[config.mk]
export PLATFORM = asap7
export DESIGN_NAME = note_lut
export DESIGN_NICKNAME = d
export VERILOG_FILES = /design/src/rtl/note_lut_pkg.sv /design/src/rtl/note_octave_split.sv /design/src/rtl/note_lut.sv
export SDC_FILE = /design/constraint.sdc
export NUM_CORES = 1
export LEC_CHECK = 0
export ABC_AREA = 1
export BUFFER_PORTS_ARGS = -buffer_cell BUFx2_ASAP7_75t_R
export CORE_MARGIN = 2
export CORE_UTILIZATION = 23
export CORNER = WC
export DETAILED_ROUTE_END_ITERATION = 6
export PLACE_DENSITY_LB_ADDON = 0.3
export REMOVE_ABC_BUFFERS = 1
export SLEW_MARGIN = 20
export SYNTH_ARGS = -nofsm -noshare
export SYNTH_HDL_FRONTEND = slang
export SYNTH_SLANG_ARGS = --single-unit
[constraint.sdc]
# times in ps, capacitances in fF
create_clock -name bram_clk -period 960 [get_ports bram_clk]
set_clock_uncertainty 10 [all_clocks]
set_input_delay 48 -clock bram_clk [delete_from_list [all_inputs] [get_ports bram_clk]]
set_output_delay 48 -clock bram_clk [all_outputs]
set_load 3 [all_outputs]
[src/rtl/note_lut_pkg.sv]
// Shared constants for the MIDI note -> oscillator divider lookup.
// Base dividers are round(1e6/f) for octave 5 (notes 60..71), 1 MHz reference.
package note_lut_pkg;

    localparam int          NOTE_W           = 7;
    localparam int          NOTES_PER_OCTAVE = 12;
    localparam int          BASE_OCTAVE      = 5;
    localparam logic [15:0] D_W_MAX          = 16'hFFFF;

    localparam logic [11:0] BASE_DIV [NOTES_PER_OCTAVE] = '{
        12'd3822, 12'd3608, 12'd3405, 12'd3214, 12'd3034, 12'd2863,
        12'd2703, 12'd2551, 12'd2408, 12'd2273, 12'd2145, 12'd2025
    };

    // Semitones 12..15 cannot come out of the octave split; return 0 defensively.
    function automatic logic [11:0] base_div(input logic [3:0] semi);
        logic [11:0] b;
        b = '0;
        if (semi < 4'(NOTES_PER_OCTAVE)) begin
            b = BASE_DIV[semi];
        end
        return b;
    endfunction

endpackage

[src/rtl/note_octave_split.sv]
// Combinational split of a note number into octave (n/12) and semitone (n mod 12).
// Zero latency; restoring subtract chain over 96/48/24/12.
module note_octave_split (
    input  logic [6:0] note,
    output logic [3:0] octave,
    output logic [3:0] semitone
);

    logic [6:0] rem;

    always_comb begin
        rem    = note;
        octave = '0;
        if (rem >= 7'd96) begin
            rem       = rem - 7'd96;
            octave[3] = 1'b1;
        end
        if (rem >= 7'd48) begin
            rem       = rem - 7'd48;
            octave[2] = 1'b1;
        end
        if (rem >= 7'd24) begin
            rem       = rem - 7'd24;
            octave[1] = 1'b1;
        end
        if (rem >= 7'd12) begin
            rem       = rem - 7'd12;
            octave[0] = 1'b1;
        end
        semitone = rem[3:0];
    end

endmodule

[src/rtl/note_lut.sv]
// Note-number to 16-bit oscillator divider lookup with one registered read port.
// Latency one bram_clk edge; bram_ce=0 holds the output, async reset clears it.
module note_lut #(
    parameter int ADDR_W      = 7,
    parameter int D_W         = 16,
    parameter int BASE_OCTAVE = note_lut_pkg::BASE_OCTAVE
) (
    input  logic              bram_clk,
    input  logic              bram_rst_n,
    input  logic              bram_ce,
    input  logic [ADDR_W-1:0] bram_addr,
    output logic [D_W-1:0]    bram_out
);

    import note_lut_pkg::*;

    logic [3:0]     octave;
    logic [3:0]     semitone;
    logic [11:0]    base;
    logic [21:0]    wide;
    logic [15:0]    div;
    logic [D_W-1:0] bram_out_d;
    logic [D_W-1:0] bram_out_q;

    // Only the low 7 address bits select a note; wider parent buses alias.
    note_octave_split u_split (
        .note     (bram_addr[NOTE_W-1:0]),
        .octave   (octave),
        .semitone (semitone)
    );

    always_comb begin
        base = base_div(semitone);
        wide = '0;
        if (octave < 4'(BASE_OCTAVE)) begin
            wide = {10'd0, base} << (4'(BASE_OCTAVE) - octave);
        end else begin
            wide = {10'd0, base} >> (octave - 4'(BASE_OCTAVE));
        end
        // Low octaves overflow 16 bits; clamp rather than wrap to keep the pitch monotonic.
        div = (|wide[21:16]) ? D_W_MAX : wide[15:0];
        bram_out_d = bram_ce ? D_W'(div) : bram_out_q;
    end

    always_ff @(posedge bram_clk or negedge bram_rst_n) begin
        if (!bram_rst_n) begin
            bram_out_q <= '0;
        end else begin
            bram_out_q <= bram_out_d;
        end
    end

    assign bram_out = bram_out_q;

endmodule

Word level (Yosys, flattened, before mapping)
Memories as Yosys holds them, arrays and structs flattened.
Cells that the tools add are included.
{"block": "totals", "register_bits": 16, "mem_bits_ro": 192, "in_bits": 10, "memories": 1}
{"block": "classes", "addsub": 6, "magnitude_cmp": 7, "shifts": 2, "muxes": 13, "n_bitwise": 1, "n_reduce_logical": 1}
{"name": "(name not given)", "words": 16, "width": 12, "read_ports": 1, "rd_ports_with_merged_regs": 0, "write_ports": 0, "line_no": "note_lut_pkg.sv:20", "rtl": "b = BASE_DIV[semi];"}
{"op": "$mux W12", "n": 3}
{"op": "$mux W22", "n": 1}
{"op": "$shl A12 B4 Y22", "n": 1}
{"op": "$shr A12 B4 Y22", "n": 1}
{"op": "$mux W7", "n": 3}
{"op": "$mux W16", "n": 1}
{"op": "$ge A7 B4 Y1 const B", "n": 1}
{"op": "$ge A7 B5 Y1 const B", "n": 1}
{"op": "$ge A7 B6 Y1 const B", "n": 1}
{"op": "$ge A7 B7 Y1 const B", "n": 1}
{"op": "$sub A7 B5 Y7 const B", "n": 1}
{"op": "$sub A7 B6 Y7 const B", "n": 1}
{"op": "$sub A7 B7 Y7 const B", "n": 1}
{"op": "$reduce_or A6 Y1", "n": 1}
{"op": "$ge A5 B5 Y1 const B", "n": 1}
{"op": "$not A4 Y5", "n": 1}
{"op": "$lt A4 B3 Y1 const B", "n": 1}
{"op": "$lt A4 B4 Y1 const B", "n": 1}
{"op": "$mux W1", "n": 4}
{"op": "$mux W4", "n": 1}
{"op": "$sub A3 B4 Y4 const A", "n": 1}
{"op": "$sub A4 B3 Y4 const B", "n": 1}
{"op": "$sub A4 B4 Y4 const B", "n": 1}

Depth between registers and ports, before layout
Gate-level depths: netlist of the first run.
{"block": "logic_depth", "ltp_word": 17, "ltp_mapped": 16, "depth_no_buf": 16}

Cells and area by module
Synthesis of the first run repeated with hierarchy kept, for this count alone.
{"block": "hier_totals", "hier_cells": 360, "hier_area_um2": 40.401}
{"mod": "note_lut", "n_inst": 1, "cells_per_inst": 323, "area_each_um2": 36.479}
{"mod": "note_octave_split", "n_inst": 1, "cells_per_inst": 37, "area_each_um2": 3.922}

Worst setup path after synthesis of the first run
OpenSTA, ideal clock, no wires.
{"block": "synth_path", "path_type": "in2reg", "startpoint": "in bram_addr[6]", "endpoint": "reg bram_out_q[13] (netlist: bram_out[13])", "setup_ps": 38.1, "arrival_ps": 519.6, "required_ps": 911.9, "slack_ps": 392.3, "stages": 13, "n_path_buf": 0, "cell_sequence": "INVx3 > AOI21x1 > OAI21x1 > INVx2 > AOI21x1 > OAI21x1 > INVx3 > OAI21x1 > OR4x1 > NAND2x2 > INVx4 > AO21x1 > OAI21x1"}
{"block": "synth_via", "elab_chain_cells": 17}
{"element": "start: declaration", "line_no": "note_lut.sv:11", "rtl": "input logic [ADDR_W-1:0] bram_addr,"}
{"element": "$sub A7 B7 Y7 or $ge A7 B7 Y1 (tied branches)", "line_no": "note_octave_split.sv:15, note_octave_split.sv:14"}
{"element": "$mux W7", "line_no": "note_octave_split.sv:14", "rtl": "if (rem >= 7'd96) begin"}
{"element": "$sub A7 B6 Y7 or $ge A7 B6 Y1 (tied branches)", "line_no": "note_octave_split.sv:19, note_octave_split.sv:18"}
{"element": "$mux W7", "line_no": "note_octave_split.sv:18", "rtl": "if (rem >= 7'd48) begin"}
{"element": "$sub A7 B5 Y7 or $ge A7 B5 Y1 (tied branches)", "line_no": "note_octave_split.sv:23, note_octave_split.sv:22"}
{"element": "$mux W7", "line_no": "note_octave_split.sv:22", "rtl": "if (rem >= 7'd24) begin"}
{"element": "$ge A7 B4 Y1 or $sub A4 B4 Y4 (tied branches)", "line_no": "note_octave_split.sv:26, note_octave_split.sv:27"}
{"element": "$mux W4", "line_no": "note_octave_split.sv:26", "rtl": "if (rem >= 7'd12) begin"}
{"element": "$not A4 Y5 (not written as such)", "line_no": "note_lut_pkg.sv:20"}
{"element": "$mem_v2 Z16 W12"}
{"element": "$mux W12 (not written as such) (2 in series)", "line_no": "note_lut_pkg.sv:20"}
{"element": "$mux W12", "line_no": "note_lut_pkg.sv:19", "rtl": "if (semi < 4'(NOTES_PER_OCTAVE)) begin"}
{"element": "$shr A12 B4 Y22 or $shl A12 B4 Y22 (tied branches)", "line_no": "note_lut.sv:38, note_lut.sv:36"}
{"element": "$mux W22 *", "line_no": "note_lut.sv:35", "rtl": "if (octave < 4'(BASE_OCTAVE)) begin"}
{"element": "$reduce_or A6 Y1", "line_no": "note_lut.sv:41", "rtl": "div = (|wide[21:16]) ? D_W_MAX : wide[15:0];"}
{"element": "$mux W16 *", "line_no": "note_lut.sv:41"}
{"element": "end signal: assignment", "line_no": "note_lut.sv:49", "rtl": "bram_out_q <= bram_out_d;"}
{"element": "end: declaration", "line_no": "note_lut.sv:23", "rtl": "logic [D_W-1:0] bram_out_q;"}
Mark *: on every way between the ends. The rest lies on a longest branch, timed or not. The select of a mux whose other input is x is not followed.
A chain may end at the register's enable or synchronous reset.

Worst setup path after layout of the first run
Ends and elaborated chain as after synthesis.

==> metrics.md, run 1 <==
| Metric | Value |
|---|---|
| Clock sinks | 16 |
| CTS Buffer Depth | 2 |
| Peak fanout along the critical path | 18 |
| Slowest stage delay, CP | 98 ps |
| Total gr overflow | 0 |
| Top cells by area, synth | AOI21x1 (20%), OAI21x1 (18%), DFFASRHQNx1 (16%), NOR2x1 (10%), NAND2x1 (8.5%) |
| Core Area | 157 sq um |
| Average instance area after synthesis | 0.112 sq um |
| RR Endpoint | bram_out[0]$_DFFE_PN0P_ |
| Final ANT Viol Nets | 0 |
| Adder-cell share of the synthesized area | 0% |
| Maximum clock frequency | 1420 MHz |
| Arr. time, crit path | 737 ps |
| Crit Path Category | in -> reg |
| Fraction of registers with async set/reset | 100% |
| Sequential fraction of the synthesis area | 16.4% |
| DR DRC count | 0 |
| DPL Wire Length | 742 um |
| Die Height | 16.7 um |
| Global-route M2 utilization | 8.70% |
| Final Max Slew Viols | 0 |
| Warnings from Yosys | 1 |
| Ys flop type | DFFASRHQNx1 |
| DR iter-0 viols | 39 |
| First-pass GRT wire length | 1.38 mm |
| CTS H-tree depth | 1 |
| Peak supply drop | 0.445 mV |
| Slew HR | 27.1% |
| Pwr dens | 2360 nW/um^2 |
| Final wirelength | 846 um |
| Total iterations of the first detailed-routing run | 3 |
| Most frequent CP cell | OAI21x1 |
| CP Capture Type | flip-flop |
| Placed Area | 41.5 sq um |
| Period utilization | 73.6% |
| Combinational power share | 68.8% |
| Clock root buffer | BUFx4 |
| Buf/Inv on CP | 5 |
| Clock power share | 11.9% |
| Largest register FFs | 16 |
| Worst Setup SP | bram_addr[6] |
| Fin cells | 461 |
| Die width | 16.7 um |
| Slowest cell on crit path | OAI21x1 |
| Critical path launch point type | primary input |
| CP Cell Sequence | BUFx2 > INVx3 > AOI21x1 > OAI21x1 > INVx2 > AOI21x1 > OAI21x1 > INVx3 > OAI21x1 > OR4x1 > NAND2x2 > INVx4 > AO21x1 > OAI21x1 |
| Cell taking the most area after synthesis | AOI21x1 |
| Insertion delay to the later sink of the worst-skew pair | 70 ps |
| Post-synthesis compound-gate area fraction | 43.8% |
| Min-delay worst type | in -> async |
| NumNets Final | 380 |
| Setup TNS Final | 0 ps |
| Simple-gate share of the synthesized area | 30.5% |
| Vias | 2858 |
| Worst-margin pin slew | 233 ps |
| CP Depth | 14 |
| Vias in the first global route | 2670 |
| Drt wl/cell | 1.84 um |
| Max Cap Viol | 0 |
| Crit path time final | 707 ps |
| Post-Layout Inst Area | 42.2 sq um |
| Largest net degree at the start of global routing | 19 |
| Final core occ | 26.9% |
| Sequential Power Share | 19.3% |
| Synth Instances | 332 |
| Area delta synth->final | 13.9% |
| Number of synthesized register bits | 16 |
| Via density | 6.20 |
| Inserted Diodes | 0 |
| Net Switching | 52.4 uW |
| Internal power | 46.9 uW |
| Placed Cells | 455 |
| GR Util All Layers | 3.69% |
| CTS clk-pin slew, worst paths | 28 ps |
| Main combinational cell family by area after synthesis | compound AO/OA/AOI/OAI gates |
| M3 Use GR | 7.48% |
| RSZ-0062 raised after global routing | false |
| CTS buffer count | 3 |
| Tot Pwr | 99.6 uW |
| Grt peak-use layer | M2 |
| CTS tree | done |
| RePlAce Congestion | 0.560 |
| Net Sw Frac | 52.6% |
| Worst reg-to-reg setup slack | 757 ps |
| Reg2Reg Depth | 3 |
| Yosys cell types | 27 |
| Core Rows | 46 |
| RR Startpoint | bram_out[0]$_DFFE_PN0P_ |
| Synth top area share | 20.2% |
| Initial Util | 23.6% |
| Synth Cell Area | 37.0 sq um |
| Post-synthesis xor/xnor area fraction | 0.866% |
| Io pins | 26 |
| Final setup violation count | 0 |
| Required @ worst endpoint | 990 ps |
| Share of layout cells above drive strength 1 | 17.9% |
| Crit path to | bram_out[13]$_DFFE_PN0P_ |
| Delay-heaviest family, CP | compound AO/OA/AOI/OAI gates |
| Routing usage on M4 | 0.905% |
| Hold Violations, Final | 0 |
| IO buf count | 25 |
| Status | finished clean |
| Leakage | 359 nW |
| Die area | 279 sq um |
-- final cells by class --
type,count,area [sq um]
sequential,16,6.07
timing repair buffer,28,2.04
inverter,50,2.38
clock buffer,4,0.481
tie,16,0.700
multi-input combinational,255,27.8
tap,92,2.68
fill,735,115
-- what timing repair did --
action / 4_1_cts / 5_1_grt
hold buffers: 2 / 0
gates resized for setup: 0 / 0
setup buffers: 0 / 0
endpoints found under the setup margin: 0 / 0
hold endpoints to repair: 16 / 0
-- through the flow --
step                setup WS, ps  hold slack, ps
finish                       253            20.0
global route                 224            22.4
CTS                          253            20.6
detailed placement           174            59.0
global placement             186            59.8
floorplan                    295            9.75
-- power by group through the flow --
| stage | Combinational, mW | Clock (mW) | Sequential (mW) |
|---|---|---|---|
| after floorplan | 0.0565 | 0 | 0.0194 |
| after global placement | 0.0689 | 0 | 0.0195 |
| after detailed placement | 0.0691 | 0 | 0.0196 |
| after CTS | 0.0693 | 0.0121 | 0.0192 |
| after global routing | 0.0727 | 0.0126 | 0.0194 |
| final | 0.0685 | 0.0119 | 0.0192 |
-- metal layers --
metal	share of wire (%)	wire [um]	up-vias
M6	0	0	0
M5	2.0	17	0
M7	0	0	-
M3	49	417	102
M4	6.7	57	16
M1	-	-	1161
M2	42	354	1579
-- worst min-delay path by stage --
stage                           from                  endpoint  slack (ps)
final                     bram_rst_n  bram_out[13]$_DFFE_PN0P_          20
after global routing      bram_rst_n   bram_out[7]$_DFFE_PN0P_          22
after CTS                 bram_rst_n  bram_out[15]$_DFFE_PN0P_          21
after detailed placement  bram_rst_n  bram_out[15]$_DFFE_PN0P_          59
after global placement    bram_rst_n  bram_out[15]$_DFFE_PN0P_          60
after floorplan           bram_rst_n   bram_out[0]$_DFFE_PN0P_          10
-- cells in the mapped netlist (3+ instances only) --
cell type / n
AOI21x1: 64
OAI21x1: 58
NOR2x1: 43
INVx1: 41
NAND2x1: 36
DFFASRHQNx1: 16
BUFx2: 10
AND2x2: 7
AO21x1: 6
INVx2: 6
NOR2x2: 6
AND3x1: 5
NAND3x1: 5
NOR3x1: 4
OA211x2: 4
NAND2x2: 3
OR3x1: 3
-- cell usage in the layout (no fill, tap or decap), types with 3 or more instances in the layout --
cell type | Yosys | final
NOR3x1 | 4 | 4
INVx2 | 6 | 6
NAND2x1 | 36 | 36
AND3x1 | 5 | 5
BUFx2 | 10 | 28
TIEHIx1 | 1 | 16
AO21x1 | 6 | 6
NAND3x1 | 5 | 5
OA211x2 | 4 | 4
AND2x2 | 7 | 7
AOI21x1 | 64 | 64
BUFx4 | 0 | 3
INVx1 | 41 | 41
NOR2x1 | 43 | 43
DFFASRHQNx1 | 16 | 16
OAI21x1 | 58 | 58
NAND2x2 | 3 | 3
OR3x1 | 3 | 3
NOR2x2 | 6 | 6
-- tightest hold or removal path, delay by kind of cell --
kind / cells / cell delay, ps
buf+inv: 3 / 102
-- cells by family (layout without fill, tap and decap cells) --
kind of cell | Yosys count | after routing
AOI/OAI and AO/OA | 139 | 139
xor gates and xnor gates | 2 | 2
buffers and inverters | 60 | 82
DFF | 16 | 16
other | 1 | 16
and+or+nand+nor | 114 | 114
Note: power is estimated with default switching activity, not from simulation.
==> inputs of run 2 (changes only) <==
--- a/config.mk
+++ b/config.mk
@@ -5,7 +5,7 @@
 export SDC_FILE = /design/constraint.sdc
 export NUM_CORES = 1
 export LEC_CHECK = 0
-export ABC_AREA = 1
+export ABC_AREA = 0
 export BUFFER_PORTS_ARGS = -buffer_cell BUFx2_ASAP7_75t_R
 export CORE_MARGIN = 2
 export CORE_UTILIZATION = 23
==> constraint.sdc (replaced) <==
# times in ps, capacitances in fF
create_clock -name bram_clk -period 580 [get_ports bram_clk]
set_clock_uncertainty 10 [all_clocks]
set_input_delay 29 -clock bram_clk [delete_from_list [all_inputs] [get_ports bram_clk]]
set_output_delay 29 -clock bram_clk [all_outputs]
set_load 3 [all_outputs]
==> run 2 against run 1 <==
The flow now finishes with violations (hold timing). Die area is 31% higher. Largest power group unchanged. Sequential power up 69%. Final cell count increased by 49%. Critical path depth fell by 2. Register-to-register slack worse by 460 ps. Clock-buffer cell count decreased by 1.
==> metrics.md, run 2 <==
| Metric | Value |
|---|---|
| Min-delay worst type | in -> async |
| CP Cell Sequence | BUFx2 > BUFx3 > MAJx2 > NAND2x1 > AND3x1 > BUFx2 > AND2x2 > AND3x1 > OR5x1 > AND4x1 > OR2x2 > AO21x1 |
| Pwr dens | 3110 nW/um^2 |
| Largest net degree at the start of global routing | 25 |
| Critical path launch point type | primary input |
| Clock sinks | 16 |
| M4 wire length | 137 um |
| Io pins | 26 |
| RSZ-0062 raised after global routing | false |
| Final setup violation count | 0 |
| Ys flop type | DFFASRHQNx1 |
| DPL Wire Length | 1.30 mm |
| Arr. time, crit path | 575 ps |
| Final wirelength | 1.63 mm |
| Number of synthesized register bits | 16 |
| Slowest stage delay, CP | 76 ps |
| Initial Util | 23.5% |
| Leakage | 668 nW |
| Insertion delay to the later sink of the worst-skew pair | 71 ps |
| Final ANT Viol Nets | 0 |
| Die area | 365 sq um |
| Tot Pwr | 199 uW |
| IO buf count | 25 |
| CTS buffer count | 3 |
| Final Max Slew Viols | 0 |
| Peak fanout along the critical path | 12 |
| Slew HR | 52.9% |
| Worst-margin pin slew | 151 ps |
| Fill cell count | 1080 |
| RePlAce Congestion | 0.616 |
| Top cells by area, synth | DFFASRHQNx1 (12%), AO21x1 (8.5%), AND2x2 (6.0%), BUFx2 (5.8%), AO32x1 (4.9%) |
| Max Cap Viol | 0 |
| DR WL M3 | 843 um |
| Synth Cell Area | 52.5 sq um |
| Inserted Diodes | 0 |
| Hold WS | -0.137 ps |
| Peak supply drop | 1.17 mV |
| GR Util All Layers | 5.22% |
| Most common cell after layout, fill and taps aside | BUFx2 |
| First-pass GRT wire length | 2.51 mm |
| Synth Instances | 472 |
| Cell taking the most area after synthesis | DFFASRHQNx1 |
| Total gr overflow | 0 |
| Post-synth top cells | AO21x1 (51), BUFx2 (42), AND2x2 (36) |
| Die Height | 19.1 um |
| Crit Path Category | in -> reg |
| Worst slack, placed | -34.6 ps |
| DR DRC count | 0 |
| Wire length on M2 | 619 um |
| CTS Buffer Depth | 2 |
| Average instance area after synthesis | 0.111 sq um |
| Warnings from Yosys | 1 |
| Fraction of registers with async set/reset | 100% |
| Buf/Inv on CP | 3 |
| Sequential fraction of the synthesis area | 11.6% |
| Clock root buffer | BUFx4 |
| DR iter-0 viols | 174 |
| Via density | 7.65 |
| Synth top area share | 11.6% |
| Most frequent cells in the layout | BUFx2 (105), AO21x1 (51), AND2x2 (36), AND3x1 (29), INVx1 (25) |
| Area delta synth->final | 21.9% |
| Most common cell in the synthesized netlist | AO21x1 |
| Vias in the first global route | 4626 |
| Slowest cell on crit path | AND3x1 |
| Delay-heaviest family, CP | simple AND/OR/NAND/NOR gates |
| CTS tree | done |
| Core Area | 223 sq um |
| CP Capture Type | flip-flop |
| Status | finished with violations |
| Vias | 5254 |
| Share of layout cells above drive strength 1 | 46.1% |
| Largest register FFs | 16 |
| CTS clk-pin slew, worst paths | 27 ps |
| Crit path time final | 542 ps |
| Hold Violations, Final | 3 |
| Cts repair resizes | 0 |
| Violated checks | hold timing |
| Drt wl/cell | 2.38 um |
| Final core occ | 28.7% |
| NumNets Final | 589 |
| Yosys cell types | 45 |
| CTS H-tree depth | 1 |
| Die width | 19.1 um |
| Core Rows | 55 |
| Maximum clock frequency | 1840 MHz |
| Setup WS post-layout | 37.9 ps |
| Total iterations of the first detailed-routing run | 4 |
| Required @ worst endpoint | 613 ps |
| Period utilization | 93.5% |
## run 2: cell types whose count changed in the layout (fill, tap and decap cells not counted), moves of 24 or more
cell,before,now
AOI21x1,64,17
BUFx2,28,105
OAI21x1,58,13
NOR2x1,43,9
AND3x1,5,29
AO21x1,6,51
AND2x2,7,36
## run 2: stage by stage
step | instances | hold slack, ps | instance area, sq um | TNS, ps
floorplan | 433 | -9.25 | 48.9 | -909
global placement | 681 | 39.7 | 63.5 | -310
detailed placement | 681 | 39.8 | 63.5 | -356
CTS | 687 | 0.488 | 64.0 | 0
global route | 687 | 1.33 | 64.0 | 0
finish | 687 | -0.137 | 64.0 | 0
## run 2: final timing paths
check | from | to | slack, ps | cells past startpoint
setup / recovery | bram_addr[6] | bram_out[0]$_DFFE_PN0P_ | 38 | 12
hold / removal | bram_rst_n | bram_out[4]$_DFFE_PN0P_ | -0.1 | 3
setup reg to reg | bram_out[4]$_DFFE_PN0P_ | bram_out[4]$_DFFE_PN0P_ | 301 | 4
hold reg to reg | bram_out[9]$_DFFE_PN0P_ | bram_out[9]$_DFFE_PN0P_ | 73 | 1
max in group asynchronous | bram_rst_n | bram_out[13]$_DFFE_PN0P_ | 530 | 3
min in group bram_clk | bram_ce | bram_out[12]$_DFFE_PN0P_ | 23 | 4
## run 2: final cells by class
class / instances / area (sq um) / area share, %
tap: 110 / 3.21 / 5.01
tie: 16 / 0.700 / 1.09
sequential: 16 / 6.07 / 9.48
multi-input combinational: 375 / 41.0 / 64.0
clock buffer: 3 / 0.306 / 0.478
inverter: 26 / 1.15 / 1.80
timing repair buffer: 141 / 11.6 / 18.2
## run 2: logic make-up after synthesis
logic type	synth area share, %
other	0.0833
XOR/XNOR	2.47
AND/OR/NAND/NOR	28.9
AO/OA/AOI/OAI	45.9
flip-flops	11.6
buffers and inverters	10.3
adder cells (fa/ha/maj)	0.750
## run 2: power by group
| group | total (mW) | switching [mW] | internal, mW |
|---|---|---|---|
| clock | 0.0146 | 0.00733 | 0.00730 |
| combinational | 0.152 | 0.0773 | 0.0738 |
| sequential | 0.0325 | 0.00276 | 0.0297 |
## run 2: per-layer routing
metal | vias to the layer above | GRT usage (%) | part of all wire, %
M7 | - | 0 | 0
M6 | 0 | 0 | 0
M5 | 0 | 0.964 | 2.1
M4 | 35 | 0.661 | 8.4
M3 | 355 | 11.3 | 52
M2 | 2872 | 12.0 | 38
M1 | 1992 | - | -
## run 2: worst register-to-register path, stage by stage (launching register included)
cell and delay, ps:
DFFASRHQNx1 100, NAND2x1 39, AND3x1 43, AO32x1 37
AO21x1 25
## run 2: timing repair
action,CTS,global route
hold buffers,3,0
setup buffers,0,0
hold endpoints to repair,23,0
==> inputs of run 3 (changes only) <==
--- a/config.mk
+++ b/config.mk
@@ -11,7 +11,7 @@
 export CORE_UTILIZATION = 23
 export CORNER = WC
 export DETAILED_ROUTE_END_ITERATION = 6
-export PLACE_DENSITY_LB_ADDON = 0.3
+export PLACE_DENSITY = 0.5
 export REMOVE_ABC_BUFFERS = 1
 export SLEW_MARGIN = 20
 export SYNTH_ARGS = -nofsm -noshare
==> run 3 against run 2 <==
The flow still finishes with violations (hold timing). Critical path depth unchanged. Via count increased by 0.91%. Fmax increased by 3.9%. Design area increased by 0.41%. Critical endpoint is now bram_out[6]$_DFFE_PN0P_. Wire length decreased by 1.2%. Worst hold slack got worse by 0.30 ps. Non-clock buffer count increased by 2. Power increased by 0.25%. Sequential power about the same. Largest cell class unchanged. Combinational power about the same. Clock power about the same. Largest power group unchanged.
==> metrics.md, run 3 (synthesis gave the netlist of run 2 again) <==
| Metric | Value |
|---|---|
| Io pins | 26 |
| GR Util All Layers | 5.13% |
| CTS tree | done |
| Period utilization | 89.9% |
| CTS buffer count | 3 |
| Max Cap Viol | 0 |
| Insertion delay to the later sink of the worst-skew pair | 71 ps |
| Hold WS | -0.433 ps |
| Area delta synth->final | 22.4% |
| Hold Violations, Final | 5 |
| Most common cell after layout, fill and taps aside | BUFx2 |
| CP Capture Type | flip-flop |
| Die width | 19.1 um |
| Slew HR | 56.8% |
| Largest net degree at the start of global routing | 27 |
| Worst slack, placed | -15.6 ps |
| Most frequent cells in the layout | BUFx2 (105), AO21x1 (51), AND2x2 (36), AND3x1 (29), INVx1 (25) |
| Setup TNS Final | 0 ps |
| Leakage | 673 nW |
| RePlAce Congestion | 0.575 |
| Clock root buffer | BUFx4 |
| Post-Layout Inst Area | 64.3 sq um |
| Via density | 7.70 |
| Peak supply drop | 1.25 mV |
| Placed Area | 63.7 sq um |
| Vias | 5302 |
| Min-delay worst type | in -> async |
| Maximum clock frequency | 1920 MHz |
| CTS H-tree depth | 1 |
| Total iterations of the first detailed-routing run | 4 |
| CTS Buffer Depth | 2 |
| DPL Wire Length | 1.28 mm |
| Largest register FFs | 16 |
| Die area | 365 sq um |
| Post-CTS Hold Fix Bufs | 3 |
| Core Rows | 55 |
| Critical path launch point type | primary input |
| Final setup violation count | 0 |
| Clock sinks | 16 |
| Pwr dens | 3100 nW/um^2 |
| Crit Path Category | in -> reg |
| Required @ worst endpoint | 608 ps |
| Die Height | 19.1 um |
| Drt wl/cell | 2.34 um |
| Post-CTS Setup Inserts | 0 |
| Placed Cells | 683 |
| CTS clk-pin slew, worst paths | 27 ps |
| Setup WS post-layout | 58.3 ps |
| Final ANT Viol Nets | 0 |
| Core Area | 223 sq um |
| Total gr overflow | 0 |
| Peak fanout along the critical path | 13 |
| Share of layout cells above drive strength 1 | 46.3% |
| DR iter-0 viols | 174 |
| Cts repair resizes | 0 |
| Arr. time, crit path | 550 ps |
| NumNets Final | 591 |
| Vias in the first global route | 4672 |
| RSZ-0062 raised after global routing | false |
| Crit path time final | 522 ps |
| Fin cells | 689 |
| Inserted Diodes | 0 |
| Final wirelength | 1.62 mm |
| First-pass GRT wire length | 2.51 mm |
| Initial Util | 23.5% |
| Worst-margin pin slew | 138 ps |
| DR DRC count | 0 |
| IO buf count | 25 |
| Status | finished with violations |
| Violated checks | hold timing |
| Final Max Slew Viols | 0 |
run 3: cell types whose count changed in the layout (fill, tap and decap cells not counted), sizes merged:
cell / previous run / this run
BUF: 144 / 146
run 3: cell type report:
type	instances	area, sq um
Tap cell	110	3.21
Clock buffer	3	0.306
Timing Repair Buffer	143	11.9
Fill cell	1061	159
Inverter	26	1.15
Sequential cell	16	6.07
Multi-Input combinational cell	375	41.0
Tie cell	16	0.700
run 3: worst paths after layout:
check,cells after the start,endpoint,startpoint,slack [ps]
setup / recovery,12,bram_out[6]$_DFFE_PN0P_,bram_addr[4],58
hold / removal,3,bram_out[4]$_DFFE_PN0P_,bram_rst_n,-0.4
setup reg to reg,4,bram_out[4]$_DFFE_PN0P_,bram_out[4]$_DFFE_PN0P_,302
hold reg to reg,1,bram_out[9]$_DFFE_PN0P_,bram_out[9]$_DFFE_PN0P_,73
max in group asynchronous,3,bram_out[14]$_DFFE_PN0P_,bram_rst_n,530
min in group bram_clk,4,bram_out[12]$_DFFE_PN0P_,bram_ce,23
run 3: per-layer routing:
metal  track usage, %  up-vias  wire [um]
M7                  0        -          0
M6                  0        0          0
M5              0.789        0         34
M4              0.575       38        147
M3               11.4      404        832
M2               11.8     2864        601
M1                  -     1996          -
run 3: where the power goes:
| group | switching, mW | leakage [nW] | internal, mW |
|---|---|---|---|
| Clock | 0.00745 | 4.95 | 0.00730 |
| Sequential | 0.00271 | 40.6 | 0.0297 |
| Combinational | 0.0772 | 628 | 0.0744 |
run 3: critical path: stages:
cell	delay, ps
BUFx2	37
BUFx6f	37
MAJx2	43
NAND2x1	24
AND3x1	81
BUFx3	63
BUFx2	54
AND4x1	50
AO221x1	37
AO32x1	43
AOI211x1	20
AOI22x1	25
run 3: through the flow:
step	hold slack [ps]	utilization (%)	power (mW)
final	-0.433	28.8	0.199
after global routing	3.72	28.8	0.208
after CTS	1.24	28.8	0.199
after detailed placement	40.2	28.6	0.184
after global placement	39.4	28.6	0.184
after floorplan	-9.25	-	0.135
